This run uses the IHP SG13G2 PDK with a modified .lib file. The gates' delay, capacitance and power values were changed, so the results differ from those of the original IHP SG13G2. The other PDK files (.lef, .gds, wire RC) are unchanged.

===== src/rtl/dispatcher.sv =====
// Issue stage: one-entry hold register, operand resolution (reg/ROB/CDB), rename and RS/LSB insert pulse.
// Optional DSP_STAT_EN adds dispatch and stall counters.
module dispatcher #(
    parameter int ROB_ID_W = 4,
    parameter int OPENUM_W = 6
) (
    input  logic                clk,
    input  logic                rst,
    input  logic                valid_from_dec,
    output logic                ready_to_dec,
    input  logic [OPENUM_W-1:0] openum_from_dec,
    input  logic                is_ls_from_dec,
    input  logic [4:0]          rd_from_dec,
    input  logic [4:0]          rs1_from_dec,
    input  logic [4:0]          rs2_from_dec,
    input  logic [31:0]         pc_from_dec,
    input  logic [31:0]         imm_from_dec,
    output logic [4:0]          rs1_to_reg,
    output logic [4:0]          rs2_to_reg,
    input  logic [ROB_ID_W-1:0] Q1_from_reg,
    input  logic [ROB_ID_W-1:0] Q2_from_reg,
    input  logic [31:0]         V1_from_reg,
    input  logic [31:0]         V2_from_reg,
    output logic [ROB_ID_W-1:0] Q1_to_rob,
    output logic [ROB_ID_W-1:0] Q2_to_rob,
    input  logic                ready1_from_rob,
    input  logic                ready2_from_rob,
    input  logic [31:0]         value1_from_rob,
    input  logic [31:0]         value2_from_rob,
    input  logic [ROB_ID_W-1:0] rob_id_from_rob,
    input  logic                full_from_rob,
    input  logic                full_from_rs,
    input  logic                full_from_ls,
    output logic                ena_to_rob,
    output logic [OPENUM_W-1:0] openum_to_rob,
    output logic [4:0]          rd_to_rob,
    output logic [31:0]         pc_to_rob,
    output logic                ena_to_reg,
    output logic [4:0]          rd_to_reg,
    output logic [ROB_ID_W-1:0] rob_id_to_reg,
    output logic                ena_to_rs,
    output logic                ena_to_ls,
    output logic [OPENUM_W-1:0] openum_out,
    output logic [31:0]         V1_out,
    output logic [31:0]         V2_out,
    output logic [ROB_ID_W-1:0] Q1_out,
    output logic [ROB_ID_W-1:0] Q2_out,
    output logic [31:0]         pc_out,
    output logic [31:0]         imm_out,
    output logic [ROB_ID_W-1:0] rob_id_out,
    input  logic                valid_from_rs_cdb,
    input  logic [ROB_ID_W-1:0] rob_id_from_rs_cdb,
    input  logic [31:0]         result_from_rs_cdb,
    input  logic                valid_from_ls_cdb,
    input  logic [ROB_ID_W-1:0] rob_id_from_ls_cdb,
    input  logic [31:0]         result_from_ls_cdb,
    input  logic                commit_jump_flag_from_rob,
`ifdef DSP_STAT_EN
    output logic [31:0]         dispatch_cnt_out,
    output logic [31:0]         stall_cnt_out,
`endif
    output logic                state_dbg
);

    // Handshake: a decoded instruction transfers on an edge where valid_from_dec && ready_to_dec.
    typedef enum logic {S_EMPTY = 1'b0, S_HOLD = 1'b1} state_e;

    state_e state, state_next;
    logic   hold_valid, flush, accept, dispatch_cond, dispatch_fire;

    logic [OPENUM_W-1:0] h_openum;
    logic                h_is_ls;
    logic [4:0]          h_rd, h_rs1, h_rs2;
    logic [31:0]         h_pc, h_imm;

    logic [ROB_ID_W+31:0] res1, res2;

    assign flush      = commit_jump_flag_from_rob;
    assign hold_valid = (state == S_HOLD);

    // ena_to_rob doubles as a one-cycle cooldown so the ROB tag and rename settle.
    assign dispatch_cond = hold_valid && !ena_to_rob && !full_from_rob &&
                           (h_is_ls ? !full_from_ls : !full_from_rs);

    always_ff @(posedge clk) begin
        if (rst) state <= S_EMPTY;
        else     state <= state_next;
    end

    always_comb begin
        state_next = state;
        case (state)
            S_EMPTY: if (valid_from_dec) state_next = S_HOLD;
            S_HOLD:  if (dispatch_cond)  state_next = S_EMPTY;
            default: state_next = S_EMPTY;
        endcase
        if (flush) state_next = S_EMPTY;
    end

    always_comb begin
        ready_to_dec  = !hold_valid;
        accept        = !hold_valid && valid_from_dec && !flush;
        dispatch_fire = dispatch_cond && !flush;
        state_dbg     = state;
    end

    function automatic logic [ROB_ID_W+31:0] resolve(
        input logic [ROB_ID_W-1:0] q_reg,
        input logic [31:0]         v_reg,
        input logic                rob_ready,
        input logic [31:0]         rob_value
    );
        if (q_reg == '0)
            return {{ROB_ID_W{1'b0}}, v_reg};
        else if (rob_ready)
            return {{ROB_ID_W{1'b0}}, rob_value};
        else if (valid_from_rs_cdb && rob_id_from_rs_cdb == q_reg)
            return {{ROB_ID_W{1'b0}}, result_from_rs_cdb};
        else if (valid_from_ls_cdb && rob_id_from_ls_cdb == q_reg)
            return {{ROB_ID_W{1'b0}}, result_from_ls_cdb};
        else
            return {q_reg, 32'd0};
    endfunction

    always_comb begin
        res1 = resolve(Q1_from_reg, V1_from_reg, ready1_from_rob, value1_from_rob);
        res2 = resolve(Q2_from_reg, V2_from_reg, ready2_from_rob, value2_from_rob);
    end

    assign rs1_to_reg = h_rs1;
    assign rs2_to_reg = h_rs2;
    assign Q1_to_rob  = Q1_from_reg;
    assign Q2_to_rob  = Q2_from_reg;

    always_ff @(posedge clk) begin
        if (rst) begin
            h_openum <= '0;
            h_is_ls  <= 1'b0;
            h_rd     <= '0;
            h_rs1    <= '0;
            h_rs2    <= '0;
            h_pc     <= '0;
            h_imm    <= '0;
        end else if (accept) begin
            h_openum <= openum_from_dec;
            h_is_ls  <= is_ls_from_dec;
            h_rd     <= rd_from_dec;
            h_rs1    <= rs1_from_dec;
            h_rs2    <= rs2_from_dec;
            h_pc     <= pc_from_dec;
            h_imm    <= imm_from_dec;
        end
    end

    // Pulses last one cycle; bundle data keeps its last value between dispatches.
    always_ff @(posedge clk) begin
        if (rst) begin
            ena_to_rob    <= 1'b0;
            ena_to_reg    <= 1'b0;
            ena_to_rs     <= 1'b0;
            ena_to_ls     <= 1'b0;
            openum_to_rob <= '0;
            rd_to_rob     <= '0;
            pc_to_rob     <= '0;
            rd_to_reg     <= '0;
            rob_id_to_reg <= '0;
            openum_out    <= '0;
            V1_out        <= '0;
            V2_out        <= '0;
            Q1_out        <= '0;
            Q2_out        <= '0;
            pc_out        <= '0;
            imm_out       <= '0;
            rob_id_out    <= '0;
        end else begin
            ena_to_rob <= dispatch_fire;
            ena_to_rs  <= dispatch_fire && !h_is_ls;
            ena_to_ls  <= dispatch_fire && h_is_ls;
            ena_to_reg <= dispatch_fire && (h_rd != 5'd0);
            if (dispatch_fire) begin
                openum_to_rob <= h_openum;
                rd_to_rob     <= h_rd;
                pc_to_rob     <= h_pc;
                rd_to_reg     <= h_rd;
                rob_id_to_reg <= rob_id_from_rob;
                openum_out    <= h_openum;
                {Q1_out, V1_out} <= res1;
                {Q2_out, V2_out} <= res2;
                pc_out        <= h_pc;
                imm_out       <= h_imm;
                rob_id_out    <= rob_id_from_rob;
            end
        end
    end

`ifdef DSP_STAT_EN
    // Counters survive flushes; only rst clears them.
    always_ff @(posedge clk) begin
        if (rst) begin
            dispatch_cnt_out <= '0;
            stall_cnt_out    <= '0;
        end else begin
            if (dispatch_fire)                 dispatch_cnt_out <= dispatch_cnt_out + 32'd1;
            if (hold_valid && !dispatch_cond)  stall_cnt_out    <= stall_cnt_out + 32'd1;
        end
    end
`endif

endmodule

===== config.mk =====
export PLATFORM = ihp-sg13g2
export DESIGN_NAME = dispatcher
export DESIGN_NICKNAME = d
export VERILOG_FILES = /design/src/rtl/dispatcher.sv
export SDC_FILE = /design/constraint.sdc
export NUM_CORES = 1
export LEC_CHECK = 0
export ABC_AREA = 1
export BUFFER_PORTS_ARGS = -buffer_cell sg13g2_buf_2
export CORE_MARGIN = 25
export CORE_UTILIZATION = 52
export CTS_BUF_LIST = sg13g2_buf_8 sg13g2_buf_16
export CTS_CLUSTER_SIZE = 8
export DETAILED_ROUTE_END_ITERATION = 12
export LIB_FILES = /design/modified/sg13g2_stdcell_typ_1p20V_25C.lib
export PLACE_DENSITY = 0.83
export SYNTH_ARGS = -nofsm -noshare
export SYNTH_HDL_FRONTEND = slang
export SYNTH_SLANG_ARGS = --single-unit

===== constraint.sdc =====
create_clock -name clk -period 0.8 [get_ports clk]
set_input_delay 0.08 -clock clk [delete_from_list [all_inputs] [get_ports clk]]
set_output_delay 0.08 -clock clk [all_outputs]
set_load 0.02 [all_outputs]

===== ihp-sg13g2_excerpts/config.mk =====
# Excerpt of ihp-sg13g2/config.mk
# The design's config.mk overrides what is set with ?=.
export DONT_USE_CELLS += \
sg13g2_lgcp_1 \
sg13g2_sighold \
sg13g2_slgcp_1 \
sg13g2_dfrbp_2
export MIN_ROUTING_LAYER    ?= Metal2
export MAX_ROUTING_LAYER    ?= Metal5

===== ihp-sg13g2_excerpts/tech.lef =====
# Excerpt of ihp-sg13g2/lef/sg13g2_tech.lef
LAYER Metal2
  TYPE ROUTING ;
  DIRECTION VERTICAL ;
  PITCH 0.48 ;
  WIDTH 0.20 ;
END Metal2
LAYER Metal3
  TYPE ROUTING ;
  DIRECTION HORIZONTAL ;
  PITCH 0.42 ;
  WIDTH 0.20 ;
END Metal3
LAYER Metal4
  TYPE ROUTING ;
  DIRECTION VERTICAL ;
  PITCH 0.48 ;
  WIDTH 0.20 ;
END Metal4
LAYER Metal5
  TYPE ROUTING ;
  DIRECTION HORIZONTAL ;
  PITCH 0.42 ;
  WIDTH 0.20 ;
END Metal5
# Excerpt of ihp-sg13g2/lef/sg13g2_stdcell.lef
SITE CoreSite
  CLASS CORE ;
  SIZE 0.48 BY 3.78 ;
END CoreSite

===== ihp-sg13g2_excerpts/setRC.tcl =====
# Excerpt of ihp-sg13g2/setRC.tcl
# Resistance in kohm and capacitance in pF, per um of wire. Final timing uses extracted values instead.
set_layer_rc -layer Metal2 -resistance 2.53519E-03 -capacitance 1.69121E-04
set_layer_rc -layer Metal3 -resistance 1.54329E-03 -capacitance 1.82832E-04
set_layer_rc -layer Metal4 -resistance 6.31424E-04 -capacitance 1.66454E-04
set_layer_rc -layer Metal5 -resistance 6.84051E-04 -capacitance 8.57431E-05
set_wire_rc -signal -resistance 2.07259E-03 -capacitance 1.73072E-04
set_wire_rc -clock -resistance 2.48603E-03 -capacitance 1.44812E-04

===== ihp-sg13g2_excerpts/modified/cells.lib =====
/* Modified .lib (not the original IHP SG13G2 values) */
/* An excerpt, not the whole library; the values are the modified ones that the flow read. Cells:
   for some kinds of gate, the type with the most instances after synthesis of run 1. Some cells of
   the worst setup path after synthesis of run 1 are included. Delay tables are given for some arcs
   of that path, cut to the rows and columns near its slews and loads. Where several tables fit an
   arc's edges, the slowest sets its delay; tables that set no delay on this path are left out.
   Further tables are examples, with their first few index points only. Everything else is left out.
   */
/* /design/modified/sg13g2_stdcell_typ_1p20V_25C.lib (modified) */
library (sg13g2_stdcell_typ_1p20V_25C) {
  delay_model : table_lookup;
  capacitive_load_unit (1,pf);
  leakage_power_unit : "1pW";
  time_unit : "1ns";
  voltage_unit : "1V";
  nom_voltage : 1.2;
  power_lut_template (POWER_7x7ds1) {
    variable_1 : input_transition_time;
    variable_2 : total_output_net_capacitance;
  }
  lu_table_template (TIMING_DELAY_7x7ds1) {
    variable_1 : input_net_transition;
    variable_2 : total_output_net_capacitance;
  }
  power_lut_template (passive_POWER_7x1ds1) {
    variable_1 : input_transition_time;
  }
  cell (sg13g2_a21oi_1) {
    area : 9.072;
    cell_leakage_power : 52.6594;
    pin (Y) {
      direction : "output";
      function : "!((A1*A2)+B1)";
      max_capacitance : 0.3;
      timing () {
        related_pin : "B1";
        timing_sense : negative_unate;
        timing_type : combinational;
        when : "(A1 * !A2)";
        cell_fall (TIMING_DELAY_7x7ds1) {
          index_1 ("0.0186, 0.0966");
          index_2 ("0.001, 0.0234");
          values ( \
            "0.0122436, 0.0408942", \
            "0.0242267, 0.0662877" \
          );
        }
      }
      internal_power () {
        related_pin : "B1";
        rise_power (POWER_7x7ds1) {
          index_1 ("0.0186, 0.0966");
          index_2 ("0.001, 0.0234, 0.039");
          values ( \
            "0.00233707, 0.00280336, 0.00276035", \
            "0.00227512, 0.00254401, 0.00259406" \
          );
        }
      }
    }
    pin (A1) {
      direction : "input";
      capacitance : 0.00310434;
    }
    pin (A2) {
      direction : "input";
      capacitance : 0.00314097;
    }
    pin (B1) {
      direction : "input";
      capacitance : 0.00296464;
    }
  }
  cell (sg13g2_buf_1) {
    area : 7.2576;
    cell_leakage_power : 48.5395;
    pin (X) {
      direction : "output";
      function : "A";
      max_capacitance : 0.3;
    }
    pin (A) {
      direction : "input";
      capacitance : 0.00244446;
    }
  }
  cell (sg13g2_buf_16) {
    area : 45.36;
    pin (X) {
      direction : "output";
      function : "A";
      max_capacitance : 4.8;
      timing () {
        related_pin : "A";
        timing_sense : positive_unate;
        timing_type : combinational;
        cell_fall (TIMING_DELAY_7x7ds1) {
          index_1 ("0.0186, 0.0966");
          index_2 ("0.001, 0.3744");
          values ( \
            "0.0410299, 0.084214", \
            "0.065102, 0.109127" \
          );
        }
      }
    }
    pin (A) {
      direction : "input";
      capacitance : 0.0184139;
    }
  }
  cell (sg13g2_dfrbpq_1) {
    area : 48.9888;
    cell_leakage_power : 183.786;
    pin (Q) {
      direction : "output";
      function : "IQ";
      max_capacitance : 0.3;
      timing () {
        related_pin : "CLK";
        timing_sense : non_unate;
        timing_type : rising_edge;
        cell_rise (TIMING_DELAY_7x7ds1) {
          index_1 ("0.0186, 0.0966");
          index_2 ("0.0234, 0.039, 0.0648");
          values ( \
            "0.17946, 0.214546, 0.272761", \
            "0.210359, 0.245539, 0.303463" \
          );
        }
      }
    }
    pin (CLK) {
      direction : "input";
      capacitance : 0.00238192;
      internal_power () {
        rise_power (passive_POWER_7x1ds1) {
          index_1 ("0.0186, 0.0966, 0.174");
          values ( \
            "0.0124829, 0.0120464, 0.0120762" \
          );
        }
      }
    }
    pin (D) {
      direction : "input";
      capacitance : 0.00122087;
    }
    pin (RESET_B) {
      direction : "input";
      capacitance : 0.00437453;
    }
    ff (IQ,IQN) {
      clear : "RESET_B'";
      clocked_on : "CLK";
      next_state : "D";
    }
  }
  cell (sg13g2_inv_1) {
    area : 5.4432;
    cell_leakage_power : 22.6812;
    pin (Y) {
      direction : "output";
      function : "!(A)";
      max_capacitance : 0.3;
    }
    pin (A) {
      direction : "input";
      capacitance : 0.00286745;
    }
  }
  cell (sg13g2_inv_4) {
    area : 10.8864;
    pin (Y) {
      direction : "output";
      function : "!(A)";
      max_capacitance : 1.2;
      timing () {
        related_pin : "A";
        timing_sense : negative_unate;
        timing_type : combinational;
        cell_fall (TIMING_DELAY_7x7ds1) {
          index_1 ("0.0966, 0.174");
          index_2 ("0.001, 0.0936, 0.156");
          values ( \
            "0.0220664, 0.0811971, 0.107341", \
            "0.0275544, 0.104623, 0.135493" \
          );
        }
      }
    }
    pin (A) {
      direction : "input";
      capacitance : 0.0112211;
    }
  }
  cell (sg13g2_nand2_1) {
    area : 7.2576;
    cell_leakage_power : 36.5605;
    pin (Y) {
      direction : "output";
      function : "!(A*B)";
      max_capacitance : 0.3;
      internal_power () {
        related_pin : "B";
        rise_power (POWER_7x7ds1) {
          index_1 ("0.0186, 0.0966");
          index_2 ("0.001, 0.0234");
          values ( \
            "0.00270459, 0.00290915", \
            "0.00249308, 0.00272041" \
          );
        }
      }
    }
    pin (A) {
      direction : "input";
      capacitance : 0.00253962;
    }
    pin (B) {
      direction : "input";
      capacitance : 0.00262075;
    }
  }
  cell (sg13g2_nand2_2) {
    area : 10.8864;
    pin (Y) {
      direction : "output";
      function : "!(A*B)";
      max_capacitance : 0.6;
      timing () {
        related_pin : "A";
        timing_sense : negative_unate;
        timing_type : combinational;
        cell_fall (TIMING_DELAY_7x7ds1) {
          index_1 ("0.0186, 0.0966");
          index_2 ("0.001, 0.0468");
          values ( \
            "0.0188761, 0.0873712", \
            "0.0330917, 0.115522" \
          );
        }
      }
    }
    pin (A) {
      direction : "input";
      capacitance : 0.00492063;
    }
    pin (B) {
      direction : "input";
      capacitance : 0.00502755;
    }
  }
  cell (sg13g2_nor2_1) {
    area : 7.2576;
    cell_leakage_power : 40.6325;
    pin (Y) {
      direction : "output";
      function : "!(A+B)";
      max_capacitance : 0.3;
    }
    pin (A) {
      direction : "input";
      capacitance : 0.00264539;
    }
    pin (B) {
      direction : "input";
      capacitance : 0.00253958;
    }
  }
  cell (sg13g2_nor2b_2) {
    area : 12.7008;
    pin (Y) {
      direction : "output";
      function : "!(A+!B_N)";
      max_capacitance : 0.6;
      timing () {
        related_pin : "B_N";
        timing_sense : positive_unate;
        timing_type : combinational;
        cell_rise (TIMING_DELAY_7x7ds1) {
          index_1 ("0.0186, 0.0966");
          index_2 ("0.001, 0.0468, 0.078");
          values ( \
            "0.0659881, 0.179745, 0.255175", \
            "0.0979306, 0.211787, 0.287456" \
          );
        }
      }
    }
    pin (A) {
      direction : "input";
      capacitance : 0.00493434;
    }
    pin (B_N) {
      direction : "input";
      capacitance : 0.00233201;
    }
  }
  cell (sg13g2_o21ai_1) {
    area : 9.072;
    cell_leakage_power : 54.4552;
    pin (Y) {
      direction : "output";
      function : "!((A1+A2)*B1)";
      max_capacitance : 0.3;
      timing () {
        related_pin : "A2";
        timing_sense : negative_unate;
        timing_type : combinational;
        cell_rise (TIMING_DELAY_7x7ds1) {
          index_1 ("0.0186, 0.0966");
          index_2 ("0.001, 0.0234, 0.039");
          values ( \
            "0.0567293, 0.209873, 0.314024", \
            "0.0852605, 0.244432, 0.348925" \
          );
        }
      }
    }
    pin (A1) {
      direction : "input";
      capacitance : 0.00296696;
    }
    pin (A2) {
      direction : "input";
      capacitance : 0.00293973;
    }
    pin (B1) {
      direction : "input";
      capacitance : 0.00282447;
    }
  }
  cell (sg13g2_or2_1) {
    area : 9.072;
    cell_leakage_power : 64.3412;
    pin (X) {
      direction : "output";
      function : "(A+B)";
      max_capacitance : 0.3;
      timing () {
        related_pin : "A";
        timing_sense : positive_unate;
        timing_type : combinational;
        cell_rise (TIMING_DELAY_7x7ds1) {
          index_1 ("0.0186, 0.0966, 0.174");
          index_2 ("0.001, 0.0234");
          values ( \
            "0.0366384, 0.0795216", \
            "0.0607948, 0.104018", \
            "0.0763731, 0.120162" \
          );
        }
      }
    }
    pin (A) {
      direction : "input";
      capacitance : 0.00266625;
    }
    pin (B) {
      direction : "input";
      capacitance : 0.00248089;
    }
  }
  cell (sg13g2_tiehi) {
    area : 7.2576;
    cell_leakage_power : 31.9364;
    pin (L_HI) {
      direction : "output";
      function : "1";
    }
  }
  cell (sg13g2_xnor2_1) {
    area : 14.5152;
    cell_leakage_power : 120.756;
    pin (Y) {
      direction : "output";
      function : "!(A^B)";
      max_capacitance : 0.3;
      timing () {
        related_pin : "A";
        timing_sense : non_unate;
        timing_type : combinational;
        cell_rise (TIMING_DELAY_7x7ds1) {
          index_1 ("0.0186, 0.0966");
          index_2 ("0.001, 0.0234, 0.039");
          values ( \
            "0.0337256, 0.115577, 0.171335", \
            "0.0508014, 0.135521, 0.191505" \
          );
        }
      }
    }
    pin (A) {
      direction : "input";
      capacitance : 0.00573423;
    }
    pin (B) {
      direction : "input";
      capacitance : 0.00519008;
    }
  }
}

(results with the modified .lib)
# Yosys cells after proc, flatten, opt, wreduce, memory -nomap -nowiden
# Index checks and enable logic that the tools add are counted.
[totals]
register_bits = 242
in_bits = 309
wordCells = 62
[op_classes]
n_eq_ne = 4
mux = 12
n_bitwise = 1
reduce_logical = 24
[ops]
columns = ["cell", "count"]
rows = [
  ["$mux 36", 8],
  ["$eq 4x4->1", 4],
  ["$logic_and 1x1->1", 13],
  ["$logic_not 4->1", 2],
  ["$logic_not 1->1", 7],
  ["$reduce_bool 5->1", 1],
  ["$mux 1", 3],
  ["$pmux 1 s2", 1],
  ["$reduce_or 2->1", 1],
  ["$not 1->1", 1],
]

# Depth between registers and ports, before layout
# Gate-level depths: netlist of run 1.
[logic_depth]
word_depth = 6
depth_mapped = 12

# Worst setup path before layout of run 1
# Ideal clock, no wire load.
[synth_timing]
kind = "register to register"
from = "register state, in the netlist state_dbg"
to = "register rd_to_reg[0]"
setup_time_ns = 0.094
t_arrival_ns = 0.656
t_required_ns = 0.706
slack_ns = 0.049
path_stages_with_launch = 10
path_buffers = 3
period_less_slack_ns = 0.751
cell_sequence = "dfrbpq_1 > inv_4 > nor3_2 > nor2b_2 > nand2_2 > buf_8 > buf_16 > buf_8 > o21ai_1 > a21oi_1"
[synth_via]
elab_chain_cells = 4
[synth_lines]
columns = ["element", "line_no", "text"]
rows = [
  ["start: declaration", "68", "state_e state, state_next;"],
  ["start signal: assignment", "87", "else state <= state_next;"],
  ["$logic_and 1x1->1 (3 in series)", "82", "assign dispatch_cond = hold_valid && !ena_to_rob && !full_from_rob &&"],
  ["$logic_and 1x1->1", "103", "dispatch_fire = dispatch_cond && !flush;"],
  ["end signal: assignment", "184", "rd_to_reg <= h_rd;"],
  ["end: declaration", "39", "output logic [4:0] rd_to_reg,"],
]
# Every way passes these cells.
# A chain may end at the register's enable or synchronous reset.

# Worst setup path after layout of run 1
[layout_timing]
from = "register state, in the netlist state_dbg"
to = "register V1_out[8]"
[layout_via]
elab_chain_cells = 4
[layout_lines]
columns = ["element", "line_no", "text"]
rows = [
  ["$logic_and 1x1->1 (3 in series)", "82", ""],
  ["$logic_and 1x1->1", "103", ""],
  ["end signal: assignment", "187", "{Q1_out, V1_out} <= res1;"],
  ["end: declaration", "44", "output logic [31:0] V1_out,"],
]
# Every way passes these cells.

# Use of the excerpt's cells after synthesis of run 1
[synth_cells_by_type]
columns = ["cell_type", "count", "total_area_um2"]
rows = [
  ["a21oi_1", 371, 3365.7],
  ["inv_1", 343, 1867.0],
  ["nand2_1", 285, 2068.4],
  ["dfrbpq_1", 242, 11855.3],
  ["o21ai_1", 166, 1506.0],
  ["buf_1", 110, 798.3],
  ["nor2_1", 76, 551.6],
  ["xnor2_1", 5, 72.6],
  ["buf_16", 1, 45.4],
  ["nor2b_2", 1, 12.7],
  ["inv_4", 1, 10.9],
  ["nand2_2", 1, 10.9],
  ["or2_1", 1, 9.1],
  ["tiehi", 1, 7.3],
  ["types not in the excerpt (13)", 245, 2895.8],
  ["total", 1849, 25076.8],
]

# Slew, load and delay along the worst setup path after synthesis of run 1
# Ideal clock, no wire load.
[synth_path_start]
kind = "register to register"
launch_clock_arrival_ns = 0.0000
[synth_path_arcs]
columns = ["cell_type", "pins", "edge_in_out", "in_slew_ns", "fanout", "load_cap_pF", "cell_delay_ns"]
rows = [
  ["dfrbpq_1", "CLK -> Q", "rise -> rise", 0.0000, 2, 0.0314, 0.1901],
  ["inv_4", "A -> Y", "rise -> fall", 0.1096, 5, 0.0330, 0.0445],
  ["nor3_2", "C -> Y", "fall -> rise", 0.0318, 1, 0.0024, 0.0474],
  ["nor2b_2", "B_N -> Y", "rise -> rise", 0.0458, 2, 0.0076, 0.0936],
  ["nand2_2", "A -> Y", "rise -> fall", 0.0458, 1, 0.0091, 0.0368],
  ["buf_8", "A -> X", "fall -> fall", 0.0299, 9, 0.0435, 0.0542],
  ["buf_16", "A -> X", "fall -> fall", 0.0208, 10, 0.0846, 0.0514],
  ["buf_8", "A -> X", "fall -> fall", 0.0206, 10, 0.0299, 0.0482],
  ["o21ai_1", "A2 -> Y", "fall -> rise", 0.0174, 1, 0.0030, 0.0702],
  ["a21oi_1", "B1 -> Y", "rise -> fall", 0.0656, 1, 0.0012, 0.0198],
]
[synth_capture]
t_arrival_ns = 0.6562
t_required_ns = 0.7057
slack_ns = 0.0494

(results with the modified .lib)
==> impl_results.md, run 1 <==
- Root Buffer Master: buf_8
- Fillers: 2054
- Hold WS: 34.7 ps
- Vias: 15700
- Crit-path slowest cell: dfrbpq_2
- Final Setup Violations: 67
- Top FF cell, synth: dfrbpq_1
- Port bufs: 530
- DRC: 0
- Cell Area, Synth: 25100 sq um
- Post-synthesis sequential area ratio: 47.3%
- Top-area cell type share of the netlist area: 47.3%
- Cell Pwr Density: 1130 nW/um^2
- DR pass1 iterations: 6
- GRT overflow: 0
- Startpoint Class: flip-flop
- Area contributors post-synth: dfrbpq_1 47%, a21oi_1 13%, nand2_1 8.2%, inv_1 7.4%, o21ai_1 6.0%
- Maximum root-to-sink buffer count: 3
- Worst setup EP type: flip-flop
- Clock Skews: 15.4 ps
- Fin. max-slew vios: 0
- Placeable core area: 47200 sq um
- WL Metal4: 7560 microns
- CTS tree: done
- Max Clk Rate: 1180 MHz
- Finished Cell Area: 35100 sq um
- Cell Chain, Critical Path: inv_4 > nor3_2 > nor2b_2 > nand2_2 > buf_4 > buf_8 > buf_4 > buf_2 > a21oi_1 > nand2_1 > a21oi_1
- TNS Setup: -1220 ps
- # Taps: 0
- CTS H-tree depth: 3
- Final HPWL DP: 67500 microns
- Die Y: 270 microns
- Worst path bufs/invs: 5
- Vias in the first global route: 14700
- Max-fanout violation count: 0
- Post-synth cell types: 27
- I/O Pins: 531
- Global-route usage over all layers: 14.0%
- Largest area contributor in the netlist: dfrbpq_1
- Required @ worst endpoint: 880 ps
- Layout Cells excl Fill: 2748
- CTS Buf Count: 40
- Skew-Pair Late Insertion Delay: 190 ps
- Measured slew at the worst slew-check pin: 199 ps
- Drt wl/cell: 31.4 microns
- Worst rel slew slack: 92.1%
- RSZ-0062 raised after global routing: yes
- Crit path max fanout: 8
- CTS Sinks: 242
- CP Class: reg -> reg
- Initial antenna violation count: 0
- Total of max-cap violations: 0
- Die area: 72700 sq um
- Nets: 3057
- Top cell family by delay on the critical path: simple AND/OR/NAND/NOR gates
- Crit-path max cell delay: 150 ps
- Vias per cell: 5.71
- Synthesized instance count: 1849
- Mapped Avg Cell Area: 13.6 sq um
- Total Wirelength: 86400 microns
- Share of cells above drive strength 1: 28.4%
- Post-synthesis register bit count: 242
- Post-DRT Antenna Nets: 0
- Die Width: 270 microns
- Metal3 routed WL: 35700 microns
- PnR worst setup slack: -49.5 ps
- Arr. time, crit path: 930 ps
- HP Class: in -> reg
- Placer Congestion: 0.628
- Synth warn: 1
- Fin crit share: 106%
- Final worst path period need: 850 ps
- Worst-path clk slew: 20 ps
- Initial core utilization: 53.2%
- Row count: 57
- Overall power: 0.0395 W
- Routed Metal2 length: 43000 microns
- DR iter-0 viols: 1463
- Leak: 504 nW
- Violated checks: setup timing
- Peak supply drop: 24700 uV
- Area grow syn2layout: 39.9%
- Placed Cells incl. Taps: 2694
- Antenna Cells: 0
- Area after DPL: 32200 sq um
- Status: finished with violations
- Final Hold Viols: 0
- Largest net degree at the start of global routing: 9
- First-pass GRT wire length: 114000 microns
## through the flow
stage          worst slack [ps]  utilization, %
2_1_floorplan              49.4               -
4_1_cts                   -32.0            72.4
5_1_grt                   -79.8            74.4
3_3_place_gp               1.19            68.3
6_report                  -49.5            74.4
3_5_place_dp              -23.5            68.3
## logic make-up after synthesis
logic type / Yosys count / synth area share, %
AOI/OAI and AO/OA: 601 / 22.7
xor gates and xnor gates: 6 / 0.347
buffers and inverters: 541 / 15.6
DFF: 242 / 47.3
other: 1 / 0.0289
and+or+nand+nor: 458 / 14.1
## power by group
group,total [W],switching [W],internal [W]
clock network,0.0165,0.00368,0.0129
logic,0.00366,0.00170,0.00196
registers,0.0193,0.000154,0.0191
## what timing repair did
action                                  4_1_cts  5_1_grt
endpoints found under the hold margin         1        0
endpoints found under the setup margin       17      155
pin swaps                                    10       38
setup buffers                                 5        6
resized for setup                            14      118
hold buffers                                  1        0
## synth_stat cells (18+ instances only)
cell,number
nand3_1,49
dfrbpq_1,242
a21oi_1,371
buf_8,18
nand2_1,285
inv_1,343
buf_4,29
nor3_1,37
o21ai_1,166
nor2_1,76
a21o_1,64
buf_2,34
buf_1,110
## final timing paths
| check | from | to | slack [ps] | cells past startpoint |
|---|---|---|---|---|
| setup / recovery | state_dbg | V1_out[8] | -50 | 11 |
| hold / removal | rst | ena_to_reg | 30 | 2 |
| setup reg to reg | state_dbg | V1_out[8] | -50 | 11 |
| hold reg to reg | imm_out[2] | imm_out[2] | 210 | 2 |
## per-layer routing
layer	share of wire [%]	global-route usage, %
Metal4	8.7	1.71
Metal5	0.15	0
Metal2	50	34.4
Metal3	41	21.3
## layout make-up
class	count	area, sq um	area share (%)
Inverter	349	1910	5.46
Clock buffer	42	1710	4.87
Tie cell	242	1760	5.01
Timing Repair Buffer	808	8230	23.5
Multi-Input combinational cell	1065	9610	27.4
Sequential cell	242	11900	33.8
## cell usage in the layout, fill, tap and decap left out, types with 5 or more instances in the layout
cell	n
nor2_1	71
nand2_2	25
buf_2	577
nor2_2	6
nor3_1	37
a21oi_1	335
a21oi_2	36
o21ai_1	166
a21o_1	64
inv_1	343
nand2_1	261
buf_4	36
buf_8	38
buf_1	150
buf_16	48
tiehi	242
inv_2	5
nand3_1	49
dfrbpq_1	239
xnor2_1	5
(Power assumes the default switching activity.)
==> inputs of run 2 (changes only) <==
--- a/config.mk
+++ b/config.mk
@@ -7,6 +7,7 @@
 export LEC_CHECK = 0
 export ABC_AREA = 1
 export BUFFER_PORTS_ARGS = -buffer_cell sg13g2_buf_2
+export CORE_ASPECT_RATIO = 0.75
 export CORE_MARGIN = 25
 export CORE_UTILIZATION = 52
 export CTS_BUF_LIST = sg13g2_buf_8 sg13g2_buf_16
(results with the modified .lib)
==> run 2 against run 1 <==
  * The run still ends with setup timing unresolved
  * Clock power about the same
  * Final area up 1.1%
  * Utilization up 1.3 points
  * Setup slack better by 6.5 ps
  * Power about the same
  * Register-to-register slack about the same
  * First-iteration DRC count up 4.5%
  * Global-route usage down 0.37 points
  * Die area up 0.31%
  * Worst hold slack worse by 0.92 ps
  * Via count down 2.2%
  * Non-clock buffer count down 8
  * Largest cell class unchanged
==> impl_results.md, run 2 (synthesized netlist as in run 1, its figures left out) <==
- Max Clk Rate: 1190 MHz (+0.77%)
- R2r setup slk: -40 ps (about the same)
- Nets: 3049 (-0.26%)
- DRC: 0 (unchanged)
- First-pass GRT wire length: 113000 microns (-0.87%)
- CTS tree: done
- I/O Pins: 531 (unchanged)
- Worst setup EP type: flip-flop
- Status: finished with violations
- Largest net degree at the start of global routing: 9 (unchanged)
- Placer Congestion: 0.623 (-0.80%)
- Hold path depth: 3 (+1)
- Overall power: 0.0395 W (about the same)
- Final Util: 75.7% (+1.3 points)
- Leak: 485 nW (-3.9%)
- Worst rel slew slack: 92.7% (+0.64 points)
- CTS Sinks: 242 (unchanged)
- Required @ worst endpoint: 880 ps (about the same)
- DR pass1 iterations: 5 (-1)
- Final Hold Viols: 0 (unchanged)
- DR iter-0 viols: 1529 (+4.5%)
- Vias: 15300 (-2.2%)
- Measured slew at the worst slew-check pin: 183 ps (-16.0 ps)
- Critical path depth: 9 (-2)
- Port bufs: 530 (unchanged)
- PnR worst setup slack: -43.0 ps (+6.48 ps)
- Antenna Cells: 0 (unchanged)
- Row count: 49 (-14%)
- Die Width: 304 microns (+13%)
- CP Class: reg -> reg
- Vias in the first global route: 14800 (+1.0%)
- Top cell family by delay on the critical path: simple AND/OR/NAND/NOR gates
- GRT overflow: 0 (unchanged)
- Clock Skews: 5.88 ps (-9.49 ps)
- Vias per cell: 5.60 (-1.9%)
- Worst path bufs/invs: 4 (-1)
- Area after DPL: 32200 sq um (-0.21%)
- Crit-path max cell delay: 150 ps (about the same)
- Placeable core area: 46900 sq um (-0.65%)
- CTS Buf Count: 40 (unchanged)
- Cell Chain, Critical Path: inv_4 > nor3_2 > nor2b_2 > nand2_2 > buf_8 > buf_16 > buf_16 > o21ai_1 > a21oi_1
- Share of cells above drive strength 1: 28.8% (+0.45 points)
- Final Setup Violations: 33 (-51%)
- Global-route usage over all layers: 13.6% (-0.37 points)
- RSZ-0062 raised after global routing: yes
- Most frequent cells in the layout: 575 x buf_2, 343 x inv_1, 336 x a21oi_1
- Skew-Pair Late Insertion Delay: 180 ps (about the same)
- Root Buffer Master: buf_8
- Final worst path period need: 843 ps (-6.48 ps)
- Max-fanout violation count: 0 (unchanged)
- Initial antenna violation count: 0 (unchanged)
- Arr. time, crit path: 920 ps (about the same)
- Area grow syn2layout: 41.4%
- Total Wirelength: 83400 microns (-3.5%)
- Die Y: 240 microns (-11%)
- Fin. max-slew vios: 0 (unchanged)
- Worst Reg2Reg Path Length in Cells: 9 (-2)
- Finished Cell Area: 35500 sq um (+1.1%)
- Initial core utilization: 53.5% (+0.35 points)
- Total of max-cap violations: 0 (unchanged)
- Commonest non-fill, non-tap cell in the layout: buf_2
- Post-DRT Antenna Nets: 0 (unchanged)
- Fin crit share: 105% (-0.81 points)
- Worst-path clk slew: 20 ps (about the same)
- Maximum root-to-sink buffer count: 3 (unchanged)
- Startpoint Class: flip-flop
- Cell Pwr Density: 1110 nW/um^2 (-1.1%)
- Peak supply drop: 61300 uV (+150%)
- Most used cell, CP: buf_16
- CTS H-tree depth: 3 (unchanged)
- # Taps: 0 (unchanged)
- Die area: 72900 sq um (+0.31%)
- Final HPWL DP: 67400 microns (-0.19%)
- Drt wl/cell: 30.4 microns (-3.2%)
- Violated checks: setup timing
- Crit-path slowest cell: dfrbpq_2
- Crit path max fanout: 7 (-1)
- HP Class: in -> reg
## run 2: cell types whose count changed in the layout (fill, tap and decap cells not counted), moves of 2 or more
cell     previous run  this run
nand2_2            25        29
buf_8              38        45
nor2_1             71        69
buf_16             48        58
buf_4              36        26
nand2_1           261       257
nor2_2              6         8
buf_1             150       137
buf_2             577       575
## run 2: timing repair
item / 4_1_cts / 5_1_grt
hold buffers: 1 / 0
setup buffers: 2 / 23
endpoints found under the hold margin: 1 / 0
gates cloned: 0 / 0
gates resized for setup: 14 / 162
pin swaps: 4 / 53
endpoints found under the setup margin: 45 / 129
## run 2: layout make-up
type / count / area (sq um)
fillers: 2016 / 11400
multi-input cells: 1065 / 9620
repair buffers: 800 / 8590
flip-flops and latches: 242 / 11900
clock buffers: 42 / 1710
tie cells: 242 / 1760
inverters: 349 / 1910
## run 2: power breakdown
part | internal [W] | switching (W)
clock | 0.0128 | 0.00363
combinational | 0.00202 | 0.00169
sequential | 0.0191 | 0.000147
total | 0.0340 | 0.00546
## run 2: metal layers
metal	track usage [%]	wire, microns	up-vias	share of wire (%)
Metal1	-	-	7542	-
Metal2	33.3	42100	7057	50
Metal3	21.0	34700	721	42
Metal4	1.57	6410	21	7.7
Metal5	0	168	-	0.20
## run 2: tightest hold or removal path: stages
cell and delay (ps):
buf_2 40, a21oi_1 40, nor3_1 30
## run 2: through the flow
step | setup slack (ps) | hold slack, ps | instances | setup TNS [ps]
after global placement | -22.9 | 171 | 2673 | -105
after global routing | -87.5 | 22.7 | 2740 | -4490
after CTS | -28.0 | 13.3 | 2719 | -139
after floorplan | 49.4 | 127 | 2090 | 0
after detailed placement | -80.3 | 176 | 2674 | -1000
final | -43.0 | 33.8 | 2740 | -421
## run 2: path summary, 6_finish.rpt
kind | start | end
max | state_dbg | imm_out[8]
min | valid_from_dec | state_dbg
max reg2reg | state_dbg | imm_out[8]
min reg2reg | h_pc[1] | h_pc[1]
==> inputs of run 3 (changes only) <==
==> config.mk (replaced) <==
export PLATFORM = ihp-sg13g2
export DESIGN_NAME = dispatcher
export DESIGN_NICKNAME = d
export VERILOG_FILES = /design/src/rtl/dispatcher.sv
export SDC_FILE = /design/constraint.sdc
export NUM_CORES = 1
export LEC_CHECK = 0
export BUFFER_PORTS_ARGS = -buffer_cell sg13g2_buf_2
export CORE_ASPECT_RATIO = 0.75
export CORE_MARGIN = 25
export CORE_UTILIZATION = 50
export CTS_BUF_LIST = sg13g2_buf_8 sg13g2_buf_16
export CTS_CLUSTER_SIZE = 8
export DETAILED_ROUTE_END_ITERATION = 12
export LIB_FILES = /design/modified/sg13g2_stdcell_typ_1p20V_25C.lib
export PLACE_DENSITY = 0.82
export SYNTH_ARGS = -nofsm -noshare
export SYNTH_HDL_FRONTEND = slang
export SYNTH_SLANG_ARGS = --single-unit
(results with the modified .lib)
==> run 3 against run 2 <==
  * The run still ends with setup timing unresolved
  * Utilization is 5.8 points higher
  * Power down 1.5%
  * Area after synthesis shrank 14%
  * Critical endpoint is now V1_out[22]
==> impl_results.md, run 3 <==
- Status: finished with violations
- Violated checks: setup timing
- Drt wl/cell: 36.5 microns (+20%)
- Fin crit share: 114% (+8.2 points)
- Area contributors post-synth: dfrbpq_1 55%, nand2_1 13%, a221oi_1 8.6%, a21oi_1 7.2%, buf_1 4.5%
- Max-fanout violation count: 0 (unchanged)
- DR pass1 iterations: 5 (unchanged)
- Post-synthesis register bit count: 242 (unchanged)
- Area grow syn2layout: 60.0%
- RSZ-0062 raised after global routing: yes
- Synthesized instance count: 1325 (-28%)
- Worst setup EP type: flip-flop
- Port bufs: 530 (unchanged)
- # Taps: 0 (unchanged)
- Top Usage Layer GRT: Metal2
- Root Buffer Master: buf_8
- GRT overflow: 0 (unchanged)
- CTS tree: done
- DR iter-0 viols: 1419 (-7.2%)
- Post-DRT Antenna Nets: 0 (unchanged)
- Crit path max fanout: 8 (+1)
- Hold WS: 18.8 ps (-15.0 ps)
- Top-count cell post-synth: nand2_1
- Largest area contributor in the netlist: dfrbpq_1
- Mapped Avg Cell Area: 16.4 sq um (+21%)
- Final HPWL DP: 63500 microns (-5.7%)
- Total Wirelength: 84900 microns (+1.8%)
- Area after DPL: 29400 sq um (-8.5%)
- Grt Metal3 use: 22.8% (+1.7 points)
- Vias: 14600 (-4.7%)
- Synth warn: 1 (unchanged)
- Post-synthesis sequential area ratio: 54.7% (+7.4 points)
- I/O Pins: 531 (unchanged)
- Startpoint Class: flip-flop
- Post-synth cell types: 29 (+7.4%)
- Worst rel slew slack: 90.3% (-2.4 points)
- Peak supply drop: 72500 uV (+18%)
- Routing usage on Metal4: 0.960% (-0.61 points)
- Vias per cell: 6.29 (+12%)
- Global-route usage over all layers: 15.1% (+1.5 points)
- Row count: 47 (-4.1%)
- Total of max-cap violations: 0 (unchanged)
- Finished Cell Area: 34700 sq um (-2.2%)
- Initial antenna violation count: 0 (unchanged)
- Fin. max-slew vios: 0 (unchanged)
- Hold path depth: 3 (unchanged)
- Die Y: 230 microns (-4.1%)
- Measured slew at the worst slew-check pin: 243 ps (+59.5 ps)
- Cell Area, Synth: 21700 sq um (-14%)
- Top-area cell type share of the netlist area: 54.7% (+7.4 points)
- Top FF cell, synth: dfrbpq_1
- Maximum root-to-sink buffer count: 3 (unchanged)
- Max Clk Rate: 1100 MHz (-7.2%)
- Cell Pwr Density: 1120 nW/um^2 (+0.73%)
- Placeable core area: 42600 sq um (-9.2%)
- PnR worst setup slack: -109 ps (-65.6 ps)
- Most frequent cells in the layout: 574 x buf_2, 313 x nand2_1, 242 x dfrbpq_1, 242 x tiehi, 147 x a21oi_1
- CTS H-tree depth: 3 (unchanged)
- Largest net degree at the start of global routing: 9 (unchanged)
- Die Width: 290 microns (-4.3%)
- HP Class: in -> reg
- DRC: 0 (unchanged)
- Nets: 2632 (-14%)
- Die area: 66900 sq um (-8.3%)
- Final Hold Viols: 0 (unchanged)
- Clock Skews: 3.71 ps (-2.16 ps)
- Worst Reg2Reg Path Length in Cells: 9 (unchanged)
- Arr. time, crit path: 990 ps (+70 ps)
- Placer Congestion: 0.671 (+7.8%)
- Vias in the first global route: 13700 (-7.9%)
- First-pass GRT wire length: 113000 microns (+0.33%)
- CP Class: reg -> reg
- Commonest non-fill, non-tap cell in the layout: buf_2
- Final worst path period need: 909 ps (+65.6 ps)
- CTS Sinks: 242 (unchanged)
- Skew-Pair Late Insertion Delay: 180 ps (about the same)
- CTS Buf Count: 40 (unchanged)
- Required @ worst endpoint: 880 ps (about the same)
- Leak: 399 nW (-18%)
- Final Setup Violations: 155 (+370%)
- GRT Metal2 Usage: 38.1% (+4.7 points)
- Antenna Cells: 0 (unchanged)
- Initial core utilization: 50.9% (-2.6 points)
- Worst-path clk slew: 20 ps (about the same)
- Share of cells above drive strength 1: 36.5% (+7.7 points)
- Fillers: 1473 (-27%)
- Overall power: 0.0389 W (-1.5%)
- Most frequent cells after synthesis: 401 x nand2_1, 242 x dfrbpq_1, 171 x a21oi_1, 133 x buf_1, 128 x a221oi_1
[run 3: changes by cell type in the layout (fill, tap and decap cells not counted), sizes merged, moves of 7 or more]
cell | previous run | this run
inv | 349 | 5
nand2 | 286 | 401
and2 | 0 | 9
xor2 | 1 | 11
dlygate4sd3 | 1 | 86
a221oi | 0 | 128
a21o | 64 | 5
a21oi | 371 | 171
nor4 | 0 | 7
buf | 841 | 854
nor3 | 40 | 5
o21ai | 166 | 65
nand3 | 49 | 64
nor2 | 77 | 4
[run 3: layout make-up]
class,instances,area (sq um),share of cell area [%]
multi-input combinational,894,8750,25.2
timing repair buffer,898,10600,30.5
inverter,5,29.0,0.0838
sequential,242,11900,34.2
clock buffer,42,1710,4.93
tie,242,1760,5.07
[run 3: layer usage]
metal	wire length, microns	share of wire, %	vias up
Metal5	1110	1.3	-
Metal4	7880	9.3	80
Metal1	-	-	6566
Metal3	34200	40	1100
Metal2	41800	49	6877
[run 3: path summary, 6_finish.rpt]
| kind | startpoint | end | slack, ps |
|---|---|---|---|
| min | pc_from_dec[23] | h_pc[23] | 20 |
| max reg2reg | h_is_ls | V1_out[22] | -110 |
| max | h_is_ls | V1_out[22] | -110 |
| min reg2reg | h_imm[23] | imm_out[23] | 210 |
[run 3: worst max-delay path, cell delays in order (launching register included)]
cell,delay (ps)
dfrbpq_1,140
mux2_1,150
nor4_2,110
buf_8,80
buf_8,40
nand2_2,50
buf_8,70
buf_8,50
a221oi_1,70
a221oi_1,50
[run 3: kinds of logic (layout without fill, tap and decap cells)]
group | after synthesis | in the layout | share of synthesized area, %
other | 1 | 242 | 0.0335
DFF | 242 | 242 | 54.7
buffers and inverters | 188 | 945 | 7.09
and+or+nand+nor | 512 | 512 | 18.5
xor gates and xnor gates | 12 | 12 | 0.804
muxes | 1 | 1 | 0.0837
AOI/OAI and AO/OA | 369 | 369 | 18.7
[run 3: power by group]
part | switching, W | internal [W]
Combinational | 0.00123 | 0.00206
Clock | 0.00368 | 0.0129
Sequential | 0.0000976 | 0.0189
Total | 0.00500 | 0.0339
[run 3: per-stage QoR]
| step | utilization (%) | std cells | TNS [ps] | setup slack (ps) |
|---|---|---|---|---|
| 2_1_floorplan | - | 1566 | 0 | 13.7 |
| 3_3_place_gp | 69.1 | 2171 | -6080 | -98.3 |
| 3_5_place_dp | 69.2 | 2177 | -18380 | -362 |
| 4_1_cts | 78.2 | 2296 | -6840 | -82.3 |
| 5_1_grt | 81.5 | 2323 | -18380 | -158 |
| 6_report | 81.5 | 2323 | -10390 | -109 |
[run 3: timing repair]
action	4_1_cts	5_1_grt
hold buffers	67	19
hold endpoints to repair	67	19
endpoints found under the setup margin	153	207
setup buffers	13	11
pin swaps	33	54
gates resized for setup	123	149
